Note: the PDK is modified. The flow below ran on IHP SG13G2 with a modified .lib file, in which the cells' delays, pin capacitances and power were randomly rescaled. The results are therefore not those of the original IHP SG13G2. The other PDK files (.lef, .gds, wire RC) are unchanged.

**src/rtl/ps2_pkg.sv**
```systemverilog
// ============================================================================
// ps2_pkg : shared types, framing constants and parity helper for ps2_rx
// Revision: 1.0
// ============================================================================
`default_nettype none

package ps2_pkg;

  typedef enum logic [1:0] {
    IDLE   = 2'd0,
    DATA   = 2'd1,
    PARITY = 2'd2,
    STOP   = 2'd3
  } state_t;

  localparam logic START_BIT = 1'b0;
  localparam logic STOP_BIT  = 1'b1;
  localparam int   DATA_BITS = 8;

  // True when data plus parity bit carry an odd number of ones.
  function automatic logic odd_parity_ok(input logic [DATA_BITS-1:0] d, input logic p);
    return ^{d, p};
  endfunction

endpackage

`default_nettype wire

```
**src/rtl/ps2_line_filter.sv**
```systemverilog
// ============================================================================
// ps2_line_filter : 2-flop synchronizer followed by a consecutive-sample debounce
// Revision: 1.0
// ============================================================================
`default_nettype none

module ps2_line_filter #(
  parameter int FILTER_LEN = 4
) (
  input  logic clk,
  input  logic reset_n,
  input  logic raw,
  output logic filtered
);

  logic       sync1;
  logic       sync2;
  logic [3:0] cnt;

  // The counter only advances while the synchronized line disagrees with the
  // output, so any agreeing sample restarts the qualification window.
  always_ff @(posedge clk or negedge reset_n) begin
    if (!reset_n) begin
      sync1    <= 1'b1;
      sync2    <= 1'b1;
      filtered <= 1'b1;
      cnt      <= 4'd0;
    end else begin
      sync1 <= raw;
      sync2 <= sync1;
      if (sync2 == filtered) begin
        cnt <= 4'd0;
      end else if (cnt == 4'(FILTER_LEN - 1)) begin
        filtered <= sync2;
        cnt      <= 4'd0;
      end else begin
        cnt <= cnt + 4'd1;
      end
    end
  end

endmodule

`default_nettype wire

```
**src/rtl/ps2_rx.sv**
```systemverilog
// ============================================================================
// ps2_rx : PS/2 receive deframer - edge detect, frame FSM, shifter and timeout
// Revision: 1.0
// ============================================================================
`default_nettype none

module ps2_rx
  import ps2_pkg::*;
#(
  parameter int FILTER_LEN     = 4,
  parameter int TIMEOUT_CYCLES = 2000
) (
  input  logic       clk,
  input  logic       reset_n,
  input  logic       ps2_clk,
  input  logic       ps2_dat,
  output logic [7:0] data,
  output logic       valid,
  output logic       parity_err,
  output logic       frame_err,
  output logic       timeout_err,
  output logic       busy
);

  localparam int TW = $clog2(TIMEOUT_CYCLES + 1);

  logic clk_f;
  logic dat_f;
  logic clk_prev;
  logic fall;

  state_t       state,   state_nx;
  logic [3:0]   bit_cnt, bit_cnt_nx;
  logic [7:0]   shreg,   shreg_nx;
  logic         par,     par_nx;
  logic [TW-1:0] tcnt,   tcnt_nx;
  logic [7:0]   data_nx;
  logic         valid_nx;
  logic         perr_nx;
  logic         ferr_nx;
  logic         terr_nx;
  logic         tout;

  ps2_line_filter #(.FILTER_LEN(FILTER_LEN)) u_clk_filter (
    .clk      (clk),
    .reset_n  (reset_n),
    .raw      (ps2_clk),
    .filtered (clk_f)
  );

  ps2_line_filter #(.FILTER_LEN(FILTER_LEN)) u_dat_filter (
    .clk      (clk),
    .reset_n  (reset_n),
    .raw      (ps2_dat),
    .filtered (dat_f)
  );

  assign fall = clk_prev & ~clk_f;
  assign busy = (state != IDLE);

  always_ff @(posedge clk or negedge reset_n) begin
    if (!reset_n) begin
      clk_prev    <= 1'b1;
      state       <= IDLE;
      bit_cnt     <= 4'd0;
      shreg       <= 8'h00;
      par         <= 1'b0;
      tcnt        <= '0;
      data        <= 8'h00;
      valid       <= 1'b0;
      parity_err  <= 1'b0;
      frame_err   <= 1'b0;
      timeout_err <= 1'b0;
    end else begin
      clk_prev    <= clk_f;
      state       <= state_nx;
      bit_cnt     <= bit_cnt_nx;
      shreg       <= shreg_nx;
      par         <= par_nx;
      tcnt        <= tcnt_nx;
      data        <= data_nx;
      valid       <= valid_nx;
      parity_err  <= perr_nx;
      frame_err   <= ferr_nx;
      timeout_err <= terr_nx;
    end
  end

  always_comb begin
    state_nx   = state;
    bit_cnt_nx = bit_cnt;
    shreg_nx   = shreg;
    par_nx     = par;
    tcnt_nx    = tcnt;
    data_nx    = data;
    valid_nx   = 1'b0;
    perr_nx    = 1'b0;
    ferr_nx    = 1'b0;
    terr_nx    = 1'b0;
    tout       = 1'b0;

    // A fall arriving in the expiry cycle takes precedence over the timeout.
    if (state == IDLE || fall) begin
      tcnt_nx = '0;
    end else if (tcnt == TW'(TIMEOUT_CYCLES - 1)) begin
      tout = 1'b1;
    end else begin
      tcnt_nx = tcnt + TW'(1);
    end

    if (tout) begin
      terr_nx    = 1'b1;
      state_nx   = IDLE;
      tcnt_nx    = '0;
      bit_cnt_nx = 4'd0;
    end else if (fall) begin
      unique case (state)
        IDLE: begin
          if (dat_f == START_BIT) begin
            state_nx   = DATA;
            bit_cnt_nx = 4'd0;
          end
        end
        DATA: begin
          shreg_nx   = {dat_f, shreg[7:1]};
          bit_cnt_nx = bit_cnt + 4'd1;
          if (bit_cnt == 4'(DATA_BITS - 1)) begin
            state_nx = PARITY;
          end
        end
        PARITY: begin
          par_nx   = dat_f;
          state_nx = STOP;
        end
        STOP: begin
          state_nx = IDLE;
          if (dat_f != STOP_BIT) begin
            ferr_nx = 1'b1;
          end else if (!odd_parity_ok(shreg, par)) begin
            perr_nx = 1'b1;
          end else begin
            data_nx  = shreg;
            valid_nx = 1'b1;
          end
        end
        default: state_nx = IDLE;
      endcase
    end
  end

endmodule

`default_nettype wire

```
**config.mk**
```make
export PLATFORM = ihp-sg13g2
export DESIGN_NAME = ps2_rx
export DESIGN_NICKNAME = d
export VERILOG_FILES = /design/src/rtl/ps2_pkg.sv /design/src/rtl/ps2_line_filter.sv /design/src/rtl/ps2_rx.sv
export SDC_FILE = /design/constraint.sdc
export NUM_CORES = 1
export LEC_CHECK = 0
export BUFFER_PORTS_ARGS = -buffer_cell sg13g2_buf_2
export CAP_MARGIN = 20
export CORE_MARGIN = 17
export CORE_UTILIZATION = 40
export CTS_CLUSTER_SIZE = 6
export DETAILED_ROUTE_END_ITERATION = 12
export LIB_FILES = /design/modified/sg13g2_stdcell_typ_1p20V_25C.lib
export SLEW_MARGIN = 5
export SYNTH_ARGS = -nofsm -noshare
export SYNTH_HDL_FRONTEND = slang
export SYNTH_SLANG_ARGS = --single-unit
```
**constraint.sdc**
```tcl
create_clock -name clk -period 1.1 [get_ports clk]
set_clock_uncertainty 0.05 [all_clocks]
set_input_delay 0.275 -clock clk [delete_from_list [all_inputs] [get_ports clk]]
set_output_delay 0.275 -clock clk [all_outputs]
set_load 0.02 [all_outputs]
```
**ihp-sg13g2_excerpts/config.mk**
```make
# Some lines of ihp-sg13g2/config.mk
# The design's config.mk overrides what is set with ?=.
export DONT_USE_CELLS += \
sg13g2_lgcp_1 \
sg13g2_sighold \
sg13g2_slgcp_1 \
sg13g2_dfrbp_2
export CORE_MARGIN ?= 17.5
export PLACE_DENSITY ?= 0.65
export MIN_ROUTING_LAYER    ?= Metal2
export MAX_ROUTING_LAYER    ?= Metal5
```
**ihp-sg13g2_excerpts/tech.lef**
```lef
# Some lines of ihp-sg13g2/lef/sg13g2_tech.lef
LAYER Metal1
  TYPE ROUTING ;
  DIRECTION HORIZONTAL ;
  PITCH 0.42 ;
  WIDTH 0.16 ;
END Metal1
LAYER Metal2
  TYPE ROUTING ;
  DIRECTION VERTICAL ;
  PITCH 0.48 ;
  WIDTH 0.20 ;
END Metal2
LAYER Metal3
  TYPE ROUTING ;
  DIRECTION HORIZONTAL ;
  PITCH 0.42 ;
  WIDTH 0.20 ;
END Metal3
LAYER Metal4
  TYPE ROUTING ;
  DIRECTION VERTICAL ;
  PITCH 0.48 ;
  WIDTH 0.20 ;
END Metal4
LAYER Metal5
  TYPE ROUTING ;
  DIRECTION HORIZONTAL ;
  PITCH 0.42 ;
  WIDTH 0.20 ;
END Metal5
# Some lines of ihp-sg13g2/lef/sg13g2_stdcell.lef
SITE CoreSite
  CLASS CORE ;
  SIZE 0.48 BY 3.78 ;
END CoreSite
```
**ihp-sg13g2_excerpts/setRC.tcl**
```tcl
# Some lines of ihp-sg13g2/setRC.tcl
# Resistance in kohm and capacitance in pF, per um of wire. Final timing uses extracted values instead.
set_layer_rc -layer Metal2 -resistance 2.53519E-03 -capacitance 1.69121E-04
set_layer_rc -layer Metal3 -resistance 1.54329E-03 -capacitance 1.82832E-04
set_layer_rc -layer Metal4 -resistance 6.31424E-04 -capacitance 1.66454E-04
set_layer_rc -layer Metal5 -resistance 6.84051E-04 -capacitance 8.57431E-05
set_wire_rc -signal -resistance 2.07259E-03 -capacitance 1.73072E-04
set_wire_rc -clock -resistance 2.48603E-03 -capacitance 1.44812E-04
```
**ihp-sg13g2_excerpts/modified/cells.lib**
```liberty
/* Modified .lib (not the original IHP SG13G2 values) */
/* An excerpt, not the whole library; the values are the modified ones that the flow read. It holds,
   for a selection of cell families, the type with the most instances after synthesis (run 1). Some
   cells of the worst setup path after layout (run 1) are included. Some of that path's arcs have
   their delay table, with only the index points near the path's slews and loads. Where several
   tables fit an arc's edges, the slowest sets its delay; tables that set no delay on this path are
   left out. The other tables are samples, cut to their first index points. Other cells, attributes
   and tables are omitted. */
/* /design/modified/sg13g2_stdcell_typ_1p20V_25C.lib (modified) */
library (sg13g2_stdcell_typ_1p20V_25C) {
  delay_model : table_lookup;
  capacitive_load_unit (1,pf);
  leakage_power_unit : "1pW";
  time_unit : "1ns";
  voltage_unit : "1V";
  input_threshold_pct_fall : 50;
  input_threshold_pct_rise : 50;
  nom_voltage : 1.2;
  output_threshold_pct_fall : 50;
  output_threshold_pct_rise : 50;
  slew_lower_threshold_pct_fall : 20;
  slew_lower_threshold_pct_rise : 20;
  slew_upper_threshold_pct_fall : 80;
  slew_upper_threshold_pct_rise : 80;
  power_lut_template (POWER_7x7ds1) {
    variable_1 : input_transition_time;
    variable_2 : total_output_net_capacitance;
  }
  lu_table_template (TIMING_DELAY_7x7ds1) {
    variable_1 : input_net_transition;
    variable_2 : total_output_net_capacitance;
  }
  power_lut_template (passive_POWER_7x1ds1) {
    variable_1 : input_transition_time;
  }
  cell (sg13g2_a21oi_1) {
    area : 9.072;
    cell_leakage_power : 83.5682;
    pin (Y) {
      direction : "output";
      function : "!((A1*A2)+B1)";
      max_capacitance : 0.3;
      timing () {
        related_pin : "A1";
        timing_sense : negative_unate;
        timing_type : combinational;
        cell_rise (TIMING_DELAY_7x7ds1) {
          index_1 ("0.0186, 0.0966");
          index_2 ("0.001, 0.0234, 0.039");
          values ( \
            "0.0379973, 0.144749, 0.217676", \
            "0.0588447, 0.171041, 0.244311" \
          );
        }
      }
    }
    pin (A1) {
      direction : "input";
      capacitance : 0.0029235;
    }
    pin (A2) {
      direction : "input";
      capacitance : 0.00295801;
    }
    pin (B1) {
      direction : "input";
      capacitance : 0.00279194;
    }
  }
  cell (sg13g2_and4_1) {
    area : 14.5152;
    cell_leakage_power : 85.069;
    pin (X) {
      direction : "output";
      function : "(A*B*C*D)";
      max_capacitance : 0.3;
      timing () {
        related_pin : "A";
        timing_sense : positive_unate;
        timing_type : combinational;
        cell_rise (TIMING_DELAY_7x7ds1) {
          index_1 ("0.0186, 0.0966, 0.174");
          index_2 ("0.001, 0.0234, 0.039");
          values ( \
            "0.142229, 0.245812, 0.302772", \
            "0.179825, 0.284266, 0.341125", \
            "0.210531, 0.316119, 0.373356" \
          );
        }
      }
    }
    pin (A) {
      direction : "input";
      capacitance : 0.00222758;
    }
    pin (B) {
      direction : "input";
      capacitance : 0.00234604;
    }
    pin (C) {
      direction : "input";
      capacitance : 0.00234172;
    }
    pin (D) {
      direction : "input";
      capacitance : 0.0023492;
    }
  }
  cell (sg13g2_buf_1) {
    area : 7.2576;
    cell_leakage_power : 46.3331;
    pin (X) {
      direction : "output";
      function : "A";
      max_capacitance : 0.3;
    }
    pin (A) {
      direction : "input";
      capacitance : 0.00174281;
    }
  }
  cell (sg13g2_buf_4) {
    area : 14.5152;
    pin (X) {
      direction : "output";
      function : "A";
      max_capacitance : 1.2;
      timing () {
        related_pin : "A";
        timing_sense : positive_unate;
        timing_type : combinational;
        cell_fall (TIMING_DELAY_7x7ds1) {
          index_1 ("0.0186, 0.0966");
          index_2 ("0.001, 0.0936");
          values ( \
            "0.0474579, 0.096251", \
            "0.0758823, 0.125442" \
          );
        }
      }
    }
    pin (A) {
      direction : "input";
      capacitance : 0.00285066;
    }
  }
  cell (sg13g2_dfrbpq_1) {
    area : 48.9888;
    cell_leakage_power : 331.835;
    pin (Q) {
      direction : "output";
      function : "IQ";
      max_capacitance : 0.3;
      timing () {
        related_pin : "CLK";
        timing_sense : non_unate;
        timing_type : rising_edge;
        cell_rise (TIMING_DELAY_7x7ds1) {
          index_1 ("0.0186, 0.0966");
          index_2 ("0.001, 0.0234");
          values ( \
            "0.137555, 0.194969", \
            "0.170617, 0.228538" \
          );
        }
      }
    }
    pin (CLK) {
      direction : "input";
      capacitance : 0.00218805;
      internal_power () {
        rise_power (passive_POWER_7x1ds1) {
          index_1 ("0.0186, 0.0966");
          values ( \
            "0.0145818, 0.0140719" \
          );
        }
      }
    }
    pin (D) {
      direction : "input";
      capacitance : 0.0011215;
    }
    pin (RESET_B) {
      direction : "input";
      capacitance : 0.00401846;
    }
    ff (IQ,IQN) {
      clear : "RESET_B'";
      clocked_on : "CLK";
      next_state : "D";
    }
  }
  cell (sg13g2_inv_1) {
    area : 5.4432;
    cell_leakage_power : 28.9815;
    pin (Y) {
      direction : "output";
      function : "!(A)";
      max_capacitance : 0.3;
      timing () {
        related_pin : "A";
        timing_sense : negative_unate;
        timing_type : combinational;
        cell_rise (TIMING_DELAY_7x7ds1) {
          index_1 ("0.0186, 0.0966");
          index_2 ("0.001, 0.0234, 0.039");
          values ( \
            "0.0215929, 0.0891417, 0.134544", \
            "0.0418251, 0.133748, 0.180959" \
          );
        }
      }
    }
    pin (A) {
      direction : "input";
      capacitance : 0.00246601;
    }
  }
  cell (sg13g2_mux2_1) {
    area : 18.144;
    cell_leakage_power : 103.462;
    pin (X) {
      direction : "output";
      function : "(!S*A0)+(S*A1)";
      max_capacitance : 0.3;
      timing () {
        related_pin : "S";
        timing_sense : negative_unate;
        timing_type : combinational;
        when : "(A0 * !A1)";
        cell_rise (TIMING_DELAY_7x7ds1) {
          index_1 ("0.0186, 0.0966");
          index_2 ("0.001, 0.0234");
          values ( \
            "0.0936052, 0.149691", \
            "0.120579, 0.176749" \
          );
        }
        cell_fall (TIMING_DELAY_7x7ds1) {
          index_1 ("0.0186, 0.0966, 0.174, 0.3294");
          index_2 ("0.001, 0.0234");
          values ( \
            "0.112272, 0.165794", \
            "0.139314, 0.192778", \
            "0.156545, 0.209914", \
            "0.181263, 0.234708" \
          );
        }
      }
      internal_power () {
        related_pin : "S";
        rise_power (POWER_7x7ds1) {
          index_1 ("0.0186, 0.0966, 0.174");
          index_2 ("0.001, 0.0234, 0.039");
          values ( \
            "0.0116183, 0.0121054, 0.0121406", \
            "0.0115014, 0.0119638, 0.0120386", \
            "0.0114614, 0.0118333, 0.0119121" \
          );
        }
      }
    }
    pin (A0) {
      direction : "input";
      capacitance : 0.00261372;
    }
    pin (A1) {
      direction : "input";
      capacitance : 0.00271153;
    }
    pin (S) {
      direction : "input";
      capacitance : 0.00474729;
    }
  }
  cell (sg13g2_nand2_1) {
    area : 7.2576;
    cell_leakage_power : 36.5605;
    pin (Y) {
      direction : "output";
      function : "!(A*B)";
      max_capacitance : 0.3;
      timing () {
        related_pin : "A";
        timing_sense : negative_unate;
        timing_type : combinational;
        cell_rise (TIMING_DELAY_7x7ds1) {
          index_1 ("0.0186, 0.0966, 0.174");
          index_2 ("0.001, 0.0234, 0.039");
          values ( \
            "0.0274888, 0.105101, 0.157416", \
            "0.0528838, 0.156711, 0.210892", \
            "0.065557, 0.197603, 0.258255" \
          );
        }
      }
    }
    pin (A) {
      direction : "input";
      capacitance : 0.00199129;
    }
    pin (B) {
      direction : "input";
      capacitance : 0.0020549;
    }
  }
  cell (sg13g2_nor2_1) {
    area : 7.2576;
    cell_leakage_power : 52.2418;
    pin (Y) {
      direction : "output";
      function : "!(A+B)";
      max_capacitance : 0.3;
      timing () {
        related_pin : "A";
        timing_sense : negative_unate;
        timing_type : combinational;
        cell_rise (TIMING_DELAY_7x7ds1) {
          index_1 ("0.0186, 0.0966");
          index_2 ("0.001, 0.0234");
          values ( \
            "0.0314609, 0.129688", \
            "0.049208, 0.15303" \
          );
        }
      }
    }
    pin (A) {
      direction : "input";
      capacitance : 0.00255417;
    }
    pin (B) {
      direction : "input";
      capacitance : 0.00245201;
    }
  }
  cell (sg13g2_o21ai_1) {
    area : 9.072;
    cell_leakage_power : 69.652;
    pin (Y) {
      direction : "output";
      function : "!((A1+A2)*B1)";
      max_capacitance : 0.3;
      timing () {
        related_pin : "A1";
        timing_sense : negative_unate;
        timing_type : combinational;
        cell_rise (TIMING_DELAY_7x7ds1) {
          index_1 ("0.0186, 0.0966");
          index_2 ("0.001, 0.0234");
          values ( \
            "0.0741941, 0.248226", \
            "0.105837, 0.284196" \
          );
        }
      }
    }
    pin (A1) {
      direction : "input";
      capacitance : 0.00343898;
    }
    pin (A2) {
      direction : "input";
      capacitance : 0.00340741;
    }
    pin (B1) {
      direction : "input";
      capacitance : 0.00327382;
    }
  }
  cell (sg13g2_or2_1) {
    area : 9.072;
    cell_leakage_power : 62.0433;
    pin (X) {
      direction : "output";
      function : "(A+B)";
      max_capacitance : 0.3;
      timing () {
        related_pin : "A";
        timing_sense : positive_unate;
        timing_type : combinational;
        cell_rise (TIMING_DELAY_7x7ds1) {
          index_1 ("0.0186, 0.0966, 0.174");
          index_2 ("0.001, 0.0234, 0.039");
          values ( \
            "0.055803, 0.121118, 0.164116", \
            "0.0925951, 0.158428, 0.201479", \
            "0.116322, 0.183015, 0.226026" \
          );
        }
      }
    }
    pin (A) {
      direction : "input";
      capacitance : 0.00249344;
    }
    pin (B) {
      direction : "input";
      capacitance : 0.00232009;
    }
  }
  cell (sg13g2_xnor2_1) {
    area : 14.5152;
    cell_leakage_power : 128.546;
    pin (Y) {
      direction : "output";
      function : "!(A^B)";
      max_capacitance : 0.3;
      timing () {
        related_pin : "B";
        timing_sense : positive_unate;
        timing_type : combinational;
        when : "A";
        cell_rise (TIMING_DELAY_7x7ds1) {
          index_1 ("0.0186, 0.0966, 0.174");
          index_2 ("0.001, 0.0234");
          values ( \
            "0.0850899, 0.16862", \
            "0.125414, 0.210828", \
            "0.152099, 0.23863" \
          );
        }
      }
      internal_power () {
        related_pin : "B";
        rise_power (POWER_7x7ds1) {
          index_1 ("0.0186, 0.0966, 0.174");
          index_2 ("0.001, 0.0234, 0.039");
          values ( \
            "0.00811375, 0.00808003, 0.00789595", \
            "0.00776982, 0.00793062, 0.00789155", \
            "0.00777551, 0.00794484, 0.00788875" \
          );
        }
      }
    }
    pin (A) {
      direction : "input";
      capacitance : 0.00421634;
    }
    pin (B) {
      direction : "input";
      capacitance : 0.00381623;
    }
  }
}
```
(results with the modified .lib)
; Cells and area after synthesis (run 1), for the excerpt's cell types
[synth_cells_by_type]
columns = cell, n, total_area_um2
row1 = dfrbpq_1, 53, 2596.4
row2 = nor2_1, 24, 174.2
row3 = mux2_1, 18, 326.6
row4 = xnor2_1, 16, 232.2
row5 = nand2_1, 13, 94.3
row6 = o21ai_1, 11, 99.8
row7 = inv_1, 10, 54.4
row8 = a21oi_1, 8, 72.6
row9 = and4_1, 3, 43.5
row10 = buf_1, 3, 21.8
row11 = buf_4, 1, 14.5
row12 = or2_1, 1, 9.1
row13 = types not in the excerpt (13), 41, 453.6
row14 = total, 202, 4193.1

; Worst setup path after layout (run 1), arc by arc
; With extracted wires. A load is pins plus wire; the timer also models wire resistance, so a delay can differ from the table's value at that load.
[layout_path_start]
path_type = reg2reg
launch_clk_at_ns = 0.1590
[layout_arcs]
columns = cell, arc, edges, wire_delay_in_ns, input_transition_ns, fanout, load_pF, cell_delay_ns, out_arrival_ns
row1 = dfrbpq_1, CLK -> Q, rise -> rise, 0.0000, 0.0326, 2, 0.0075, 0.1602, 0.3192
row2 = xnor2_1, A -> Y, rise -> rise, 0.0001, 0.0358, 1, 0.0067, 0.1212, 0.4405
row3 = xnor2_1, B -> Y, rise -> rise, 0.0001, 0.1047, 1, 0.0044, 0.1410, 0.5816
row4 = xnor2_1, B -> Y, rise -> rise, 0.0000, 0.0971, 2, 0.0076, 0.1508, 0.7324
row5 = mux2_1, S -> X, rise -> fall, 0.0000, 0.1281, 3, 0.0116, 0.1715, 0.9039
row6 = buf_4, A -> X, fall -> fall, 0.0001, 0.0478, 4, 0.0259, 0.0712, 0.9752
row7 = mux2_1, S -> X, fall -> rise, 0.0001, 0.0259, 1, 0.0028, 0.1006, 1.0759
[layout_path_end]
arrival_time_ns = 1.0759
required_ns = 1.1073
path_slack_ns = 0.0314

(results with the modified .lib)
==> metrics.md, run 1 <==
| Metric | Value |
|---|---|
| DR WL/cell | 19.9 um |
| CP delay by family, top | XOR/XNOR gates |
| Root buffer cell | buf_4 |
| Synth Flop Type | dfrbpq_1 |
| Cell Rows | 26 |
| Seq/Total Area, Yosys | 61.9% |
| Clock Latency Late Sink | 0.16 ns |
| Hold Crit Class | flop to flop |
| Sequential Area | 2600 um^2 |
| Mapped Cells | 202 |
| Hold_buf cts | 0 |
| Maximum vdd ir drop | 9.70 mV |
| Routability Congestion | 0.447 |
| Nets@finish | 272 |
| Worst Path Required | 1.11 ns |
| Share of the synthesized area in the top cell type | 61.9% |
| Max stage delay cell, worst path | mux2_1 |
| Syn Nets | 206 |
| Die Area | 18,600 um^2 |
| Core Area | 10,000 um^2 |
| Status | finished clean |
| Syn-to-layout area delta | 13.9% |
| Remaining global-route overflow | 0 |
| Initial DRC Count | 67 |
| Fill count | 577 |
| Routed vias/inst | 5.49 |
| Crit path DAT | 1.08 ns |
| CTS sink count | 53 |
| Ports | 17 |
| Syn. warnings | 1 |
| Period Utilization, post-route | 97.2% |
| Initial antenna violation count | 0 |
| Synth Cell Area | 4190 um^2 |
| CTS tree | done |
| Worst slew pin tran | 0.192 ns |
| TAP cells | 0 |
| Syn Area/Cell | 20.8 um^2 |
| WP buf/inv | 1 |
| CP most frequent cell | xnor2_1 |
| Via total after detailed routing | 1,477 |
| Relative slew slack | 92.3% |
| Top post-synthesis cells by area | dfrbpq_1, mux2_1, xnor2_1 |
| Die width | 136 um |
| Layout cell share with drive strength beyond 1 | 12.6% |
| Yosys cell types | 25 |
| Tmin final | 1.07 ns |
| DP Wirelength | 4.06 mm |
| Ant diodes | 0 |
| Num CTS Buffers | 9 |
| H-tree levels | 3 |
| Startpoint Class | flop |
| CP cell instances | xnor2_1 > xnor2_1 > xnor2_1 > mux2_1 > buf_4 > mux2_1 |
| WL final | 5.36 mm |
| Die height | 136 um |
| Critical Path End Type | flop |
| Largest net degree at the start of global routing | 9 |
| Multi-input gate area | 1510 um^2 |
| First-pass GRT wire length | 8.98 mm |
| Synthesized flop and latch total | 53 |
| Vias in the first global route | 1,610 |
| CTS max path bufs | 2 |
| Top post-synthesis cells by count | dfrbpq_1, nor2_1, mux2_1, xnor2_1, nand2_1 |
| Design Power | 6.04 mW |
| Final Setup Violations | 0 |
| Max Cap Violations | 0 |
| Power per cell area | 1270 nW/um^2 |
| Fin. max-slew vios | 0 |
| P_leak | 236 nW |
| Initial core utilization | 41.9% |
| Max-fanout violation count | 0 |
| Crit Path Max Fanout | 4 |
| Routed Antenna Nets | 0 |
| Max incr delay on CP | 0.17 ns |
| FMAX | 936 MHz |
| RSZ-0062 raised after global routing | yes |
| Drt first pass iters | 4 |
| Yosys top cell by area | dfrbpq_1 |
| Drt drc | 0 |
| Clk slew on worst S/H paths | 0.03 ns |
| Most common cell in the netlist | dfrbpq_1 |
| Final-report hold violation count | 0 |
| GRT Util Overall | 4.40% |
| Util after Layout | 47.8% |
| Setup CP Type | flop to flop |
| PortBufs | 16 |
[flip-flops by register name, summed over array words and instances, names as in the netlist, 2 cells and up]
register,flops
bit_cnt,4
data,8
shreg,8
state,2
tcnt,11
u_clk_filter.cnt,4
u_dat_filter.cnt,4
[report_power, final]
group,total [mW],internal (mW),switching [mW]
registers,4.19,4.06,0.135
clock network,0.675,0.350,0.324
logic,1.18,0.665,0.513
total,6.04,5.07,0.972
[worst paths after layout]
check | slack [ns] | depth (start not counted) | from | endpoint
worst max register to register | 0.03 | 6 | shreg[4] | data[3]
worst max-delay path | 0.03 | 6 | shreg[4] | data[3]
max in group asynchronous | 0.45 | 3 | reset_n | u_clk_filter.sync2
worst min-delay path | 0.12 | 0 | u_clk_filter.sync1 | u_clk_filter.sync2
min in group asynchronous | 0.24 | 1 | reset_n | tcnt[1]
worst min register to register | 0.12 | 0 | u_clk_filter.sync1 | u_clk_filter.sync2
[what timing repair did]
item | in CTS | in global routing
resized for setup | 1 | 3
setup endpoints to repair | 4 | 16
pin swaps | 1 | 8
setup buffers | 3 | 2
[final cells by class]
cell class	count	area share, %
sequential	53	54.3
multi-input combinational	135	31.5
timing repair buffer	59	9.91
clock buffer	9	2.73
inverter	10	1.14
clock inverter	3	0.342
[through the flow]
step           setup WS [ns]  std cells  hold slack (ns)  area (um^2)  TNS, ns
5_1_grt              -0.0388        269            0.123         4780   -0.313
4_1_cts               0.0113        268            0.120         4760        0
2_1_floorplan         0.0268        202            0.110         4190        0
3_5_place_dp        -0.00638        253            0.111         4590  -0.0150
6_report              0.0313        269            0.119         4780        0
3_3_place_gp          0.0314        253            0.110         4590        0
[placed cells by master (no fill, tap or decap)]
cell type   n
nor3_1      5
nand4_1     2
xnor2_1    16
buf_4      10
nor2_1     24
a21o_1      3
xor2_1      8
nand3_1    10
dfrbpq_1   53
buf_1      37
buf_2      21
nor4_2      1
nor2b_2     1
nor2b_1     2
nor2_2      1
nand3b_1    1
mux2_1     18
or2_1       1
nand2b_1    5
nand2_1    13
nor4_1      1
and4_1      3
a21oi_1     8
o21ai_1    11
inv_1      13
and2_1      1
[cells by family (layout without fill, tap and decap cells)]
logic type      count (synthesis)  after routing  share of synthesized area (%)
compound gates                 22             22                           5.02
xor+xnor                       24             24                           8.31
buf+inv                        14             81                           2.16
flops                          53             53                           61.9
mux                            18             18                           7.79
simple gates                   71             71                           14.8
[per-layer routing]
layer | part of all wire (%) | GRT usage (%) | vias to the layer above | wire [um]
Metal4 | 0.93 | 0 | 3 | 50
Metal1 | - | - | 853 | -
Metal2 | 57 | 11.3 | 615 | 3060
Metal5 | 0.37 | 0 | - | 20
Metal3 | 42 | 6.84 | 6 | 2230
Power figures use the tool's default switching activity.
==> run 2: changes to the inputs <==
--- a/config.mk
+++ b/config.mk
@@ -5,10 +5,11 @@
 export SDC_FILE = /design/constraint.sdc
 export NUM_CORES = 1
 export LEC_CHECK = 0
+export ABC_AREA = 1
 export BUFFER_PORTS_ARGS = -buffer_cell sg13g2_buf_2
 export CAP_MARGIN = 20
 export CORE_MARGIN = 17
-export CORE_UTILIZATION = 40
+export CORE_UTILIZATION = 35
 export CTS_CLUSTER_SIZE = 6
 export DETAILED_ROUTE_END_ITERATION = 12
 export LIB_FILES = /design/modified/sg13g2_stdcell_typ_1p20V_25C.lib
(results with the modified .lib)
==> run 2 against run 1 <==
  * Global-route usage shrank 0.21 points
  * Fmax grew 8.7%
  * Die area grew 16%
  * Critical path type unchanged
  * Largest cell class unchanged
  * Largest power group unchanged
  * Highest routed layer is now Metal4
==> metrics.md, run 2 <==
| Metric | Value |
|---|---|
| Num CTS Buffers | 9 |
| Setup CP Type | flop to flop |
| WL final | 6.13 mm |
| Via total after detailed routing | 1,797 |
| Fill count | 784 |
| Main combinational cell family by area after synthesis | simple AND/OR/NAND/NOR gates |
| GRT Util Overall | 4.19% |
| Startpoint Class | flop |
| Largest net degree at the start of global routing | 9 |
| Top post-synthesis cells by count | nor2_1, dfrbpq_1, nor3_1, inv_1, nand2_1 |
| # Post-CTS Setup Buffers | 0 |
| Max reg flops | 11 |
| Drt first pass iters | 4 |
| Max Cap Violations | 0 |
| Crit Path Max Fanout | 5 |
| Syn Nets | 286 |
| Syn. warnings | 1 |
| H-tree levels | 3 |
| Simple-Gate Fraction of Synth Area | 30.5% |
| Initial antenna violation count | 0 |
| Synth Flop Type | dfrbpq_1 |
| Ports | 17 |
| First-pass GRT wire length | 10.3 mm |
| Ant diodes | 0 |
| PortBufs | 16 |
| Mapped Cells | 282 |
| Routed vias/inst | 5.55 |
| Drt drc | 0 |
| Cell Rows | 29 |
| Root buffer cell | buf_4 |
| Crit path DAT | 0.99 ns |
| Final-report hold violation count | 0 |
| Layout cell share with drive strength beyond 1 | 14.2% |
| Largest regs | tcnt: 11 flops, data: 8 flops, shreg: 8 flops |
| Initial DRC Count | 58 |
| Worst R2R Setup Slack | 0.12 ns |
| Relative slew slack | 91.6% |
| CTS tree | done |
| DR WL/cell | 18.9 um |
| Worst Path Required | 1.11 ns |
| Commonest non-fill, non-tap cell in the layout | nor2_1 |
| Finished Cell Area | 4890 um^2 |
| Most common cell in the netlist | nor2_1 |
| Initial core utilization | 36.2% |
| Multiplexer area fraction after synthesis | 1.22% |
| CTS max path bufs | 2 |
| Seq/Total Area, Yosys | 58.0% |
| Nets@finish | 327 |
| Syn-to-layout area delta | 9.16% |
| Routability Congestion | 0.454 |
| Yosys top cell by area | dfrbpq_1 |
| Final Instance Count excl. Fillers | 324 |
| Clk slew on worst S/H paths | 0.03 ns |
| Tmin final | 0.983 ns |
| Most flops, register | tcnt |
| Period Utilization, post-route | 89.3% |
| Most frequent cells in the layout | nor2_1, dfrbpq_1, inv_1 |
| Yosys cell types | 21 |
| Synthesized flop and latch total | 53 |
| Placed cell count | 312 |
| Vias in the first global route | 1,844 |
| Critical Path End Type | flop |
| Power per cell area | 1430 nW/um^2 |
| P_leak | 333 nW |
| Syn Area/Cell | 15.9 um^2 |
| Top post-synthesis cells by area | dfrbpq_1, nor2_1, nor3_1 |
| Fin. max-slew vios | 0 |
| CTS sink count | 53 |
| Routed Antenna Nets | 0 |
| Core Area | 12,400 um^2 |
| Share of the synthesized area in the top cell type | 58.0% |
| DP Wirelength | 4.60 mm |
| Hold_buf cts | 0 |
| Final Setup Violations | 0 |
| Compound-cell area share of the yosys netlist | 2.43% |
| Die Area | 21,600 um^2 |
| Max-fanout violation count | 0 |
| Status | finished clean |
| Hold Crit Class | flop to flop |
| FMAX | 1020 MHz |
| Remaining global-route overflow | 0 |
| Placed Instance Area | 4730 um^2 |
| Maximum vdd ir drop | 8.40 mV |
| XOR/XNOR Fraction of Synth Area | 2.27% |
| Clock Latency Late Sink | 0.16 ns |
| Worst slew pin tran | 0.210 ns |
| TAP cells | 0 |
| Synth Cell Area | 4480 um^2 |
| Die height | 147 um |
| Die width | 147 um |
==> run 2: cell types whose count changed after synthesis, sizes merged, moves of 7 or more <==
cell	change
xnor2	-10
nor3	+41
mux2	-15
nor2b	+10
o21ai	-10
inv	+34
nand3	-9
nor2	+58
xor2	-7
==> run 2: routing by layer <==
| layer | wire length (um) | up-vias | track usage, % |
|---|---|---|---|
| Metal4 | 107 | 0 | 0 |
| Metal3 | 2760 | 24 | 7.21 |
| Metal1 | - | 1012 | - |
| Metal5 | 0 | - | 0 |
| Metal2 | 3260 | 761 | 9.81 |
==> run 2: cell type report <==
cell class	instances	area (um^2)	share of cell area, %
sequential	53	2600	53.1
multi-input combinational	184	1640	33.6
timing repair buffer	31	259	5.31
inverter	44	241	4.94
clock buffer	9	131	2.67
clock inverter	3	16.3	0.334
==> run 2: path summary, 6_finish.rpt <==
kind                                          from                  to  cells after the start
worst max-delay path                      shreg[7]             data[3]                     13
worst min-delay path            u_clk_filter.sync1  u_clk_filter.sync2                      0
worst max register to register            shreg[7]             data[3]                     13
worst min register to register  u_clk_filter.sync1  u_clk_filter.sync2                      0
max in group asynchronous                  reset_n             data[4]                      3
min in group asynchronous                  reset_n             tcnt[4]                      2
==> run 2: repair_timing <==
action | 4_1_cts | 5_1_grt
resized for setup | 0 | 3
endpoints found under the setup margin | 0 | 6
hold endpoints to repair | 0 | 0
==> run 2: kinds of logic (layout without fill, tap and decap cells) <==
logic type      count (synthesis)  after routing
xor+xnor                        7              7
flops                          53             53
simple gates                  162            162
mux                             3              3
compound gates                 12             12
buf+inv                        45             87
==> run 2: report_power, final <==
group / internal (mW) / switching [mW]
Sequential: 4.43 / 0.220
Clock: 0.351 / 0.348
Combinational: 0.735 / 0.884
==> run 2: through the flow <==
stage	setup WS, ns	util [%]	power, mW	hold slack, ns	TNS, ns
2_1_floorplan	0.250	-	5.80	0.110	0
3_3_place_gp	0.161	38.2	6.24	0.111	0
3_5_place_dp	0.126	38.2	6.29	0.111	0
4_1_cts	0.111	39.4	6.99	0.119	0
5_1_grt	-0.0124	39.5	7.36	0.122	-0.0361
6_report	0.117	39.5	6.96	0.118	0
==> run 2: worst max-delay path: stages, from the launching register on <==
cell and delay [ns]:
dfrbpq_1 0.19, inv_1 0.06, nor2_1 0.06, nor2_1 0.03, nor2_1 0.05, nor2_1 0.03, nor2b_1 0.07, nor2_1 0.04
nor2_1 0.06, nor2_2 0.03, nor2_2 0.07, buf_2 0.08, nor2_1 0.02, nor2_1 0.03
==> run 3: changes to the inputs <==
--- a/config.mk
+++ b/config.mk
@@ -8,12 +8,15 @@
 export ABC_AREA = 1
 export BUFFER_PORTS_ARGS = -buffer_cell sg13g2_buf_2
 export CAP_MARGIN = 20
+export CELL_PAD_IN_SITES_DETAIL_PLACEMENT = 1
+export CELL_PAD_IN_SITES_GLOBAL_PLACEMENT = 1
 export CORE_MARGIN = 17
 export CORE_UTILIZATION = 35
 export CTS_CLUSTER_SIZE = 6
 export DETAILED_ROUTE_END_ITERATION = 12
 export LIB_FILES = /design/modified/sg13g2_stdcell_typ_1p20V_25C.lib
-export SLEW_MARGIN = 5
+export PLACE_DENSITY_LB_ADDON = 0.1
+export SLEW_MARGIN = 10
 export SYNTH_ARGS = -nofsm -noshare
 export SYNTH_HDL_FRONTEND = slang
 export SYNTH_SLANG_ARGS = --single-unit
(results with the modified .lib)
==> run 3 against run 2 <==
  * Total power increased by 1.2%
  * Global-route usage is 0.71 points higher
  * Clock power grew 3.0%
  * Sequential power about the same
  * Wire length up 17%
  * Via count up 6.0%
  * Die area stayed put
  * Worst hold slack better by 0.0023 ns
  * Critical path depth decreased by 5
==> metrics.md, run 3 (synthesis results as in run 2) <==
| Metric | Value |
|---|---|
| Most frequent cells in the layout | nor2_1, dfrbpq_1, inv_1 |
| Cell Rows | 29 |
| DP Wirelength | 5.37 mm |
| Util after Layout | 40.6% |
| Max stage delay cell, worst path | dfrbpq_1 |
| Hold_buf cts | 0 |
| Via total after detailed routing | 1,905 |
| Worst R2R Start | shreg[4] |
| Power per cell area | 1400 nW/um^2 |
| Startpoint Class | flop |
| WHS Endpoint | u_clk_filter.sync2 |
| Relative slew slack | 90.9% |
| Drt drc | 0 |
| WL final | 7.16 mm |
| Remaining global-route overflow | 0 |
| R2r worst-path depth | 8 |
| GRT Util Overall | 4.90% |
| Nets@finish | 344 |
| Crit path DAT | 1.01 ns |
| Initial DRC Count | 45 |
| Crit Path Max Fanout | 8 |
| Worst slew pin tran | 0.229 ns |
| Worst Path Required | 1.11 ns |
| Max-fanout violation count | 0 |
| Die height | 147 um |
| RR Endpoint | data[1] |
| DR WL/cell | 21.0 um |
| Routability Congestion | 0.456 |
| Worst R2R Setup Slack | 0.10 ns |
| TAP cells | 0 |
| Num CTS Buffers | 9 |
| Syn-to-layout area delta | 12.1% |
| Final TNS setup | 0 ns |
| Max incr delay on CP | 0.20 ns |
| Most flops, register | tcnt |
| H-tree levels | 3 |
| Place WS | 0.114 ns |
| Layout cell share with drive strength beyond 1 | 13.8% |
| FMAX | 1000 MHz |
| Commonest non-fill, non-tap cell in the layout | nor2_1 |
| Hold Worst Slack | 0.120 ns |
| Ant diodes | 0 |
| Largest net degree at the start of global routing | 9 |
| CTS sink count | 53 |
| Final-report hold violation count | 0 |
| Vias in the first global route | 2,117 |
| CP cell instances | xor2_1 > nor2b_1 > nor2_1 > nor2_1 > nor2_2 > buf_1 > nor3_1 > nor2_1 |
| Status | finished clean |
| Maximum vdd ir drop | 6.19 mV |
| Initial core utilization | 36.2% |
| CTS max path bufs | 2 |
| Period Utilization, post-route | 90.5% |
| Initial antenna violation count | 0 |
| Fill count | 891 |
| Setup CP Type | flop to flop |
| Hold_sp | u_clk_filter.sync1 |
| Clock Latency Late Sink | 0.17 ns |
| Design Power | 7.05 mW |
| CP most frequent cell | nor2_1 |
| Tmin final | 0.996 ns |
| Core Area | 12,400 um^2 |
| Die width | 147 um |
| Ports | 17 |
| Routed Antenna Nets | 0 |
| Hold Crit Class | flop to flop |
| Final Setup Violations | 0 |
| Fin. max-slew vios | 0 |
| Drt first pass iters | 3 |
| P_leak | 304 nW |
| Max Cap Violations | 0 |
| Largest regs | tcnt: 11 flops, data: 8 flops, shreg: 8 flops |
| Hold depth | 0 |
| PortBufs | 16 |
| Root buffer cell | buf_4 |
| Critical Path End Type | flop |
| Routed vias/inst | 5.59 |
| First-pass GRT wire length | 12.1 mm |
| Clk slew on worst S/H paths | 0.04 ns |
| Max reg flops | 11 |
| CTS tree | done |
| Die Area | 21,600 um^2 |
| Final WS setup | 0.104 ns |
## run 3: cell count changes in the layout (fill, tap and decap cells not counted), sizes merged
cell	previous run	this run
buf	40	57
## run 3: layout make-up
type	instances	area [um^2]	share of cell area (%)
sequential	53	2600	51.8
multi-input combinational	184	1650	32.9
timing repair buffer	48	379	7.56
inverter	44	241	4.81
clock buffer	9	131	2.60
clock inverter	3	16.3	0.325
## run 3: power by group
group	internal [mW]	switching [mW]	total, mW
Clock	0.351	0.368	0.720
Sequential	4.43	0.243	4.68
Combinational	0.740	0.911	1.65
Total	5.52	1.52	7.05
## run 3: worst max-delay path by stage
| stage | start | slack (ns) | to |
|---|---|---|---|
| 2_1_floorplan | tcnt[0] | 0.25 | state[0] |
| 3_3_place_gp | tcnt[0] | 0.11 | tcnt[9] |
| 3_5_place_dp | tcnt[0] | 0.11 | tcnt[9] |
| 4_1_cts | tcnt[0] | 0.09 | tcnt[9] |
| 5_1_grt | tcnt[0] | -0.009 | tcnt[9] |
| 6_report | shreg[4] | 0.10 | data[1] |
## run 3: worst max-delay path, delay by kind of cell, from the launching register on
family                 cells  cell delay (ns)
AND/OR/NAND/NOR            6             0.38
flip-flops                 1             0.20
XOR/XNOR                   1             0.17
buffers and inverters      1             0.10
## run 3: per-layer routing
metal / wire length (um) / GRT usage (%) / vias up
Metal1: - / - / 1043
Metal2: 3730 / 11.6 / 860
Metal3: 3410 / 8.34 / 2
Metal4: 10 / 0 / 0
Metal5: 0 / 0 / -
## run 3: metrics by stage
| stage | cells | area (um^2) |
|---|---|---|
| CTS | 329 | 4910 |
| detailed placement | 317 | 4760 |
| finish | 341 | 5020 |
| global placement | 317 | 4760 |
| global route | 341 | 5020 |
| floorplan | 282 | 4480 |
## run 3: repair_timing
action	CTS	global route
resized for setup	0	6
setup buffers	0	12
hold endpoints to repair	0	0
setup endpoints to repair	0	6
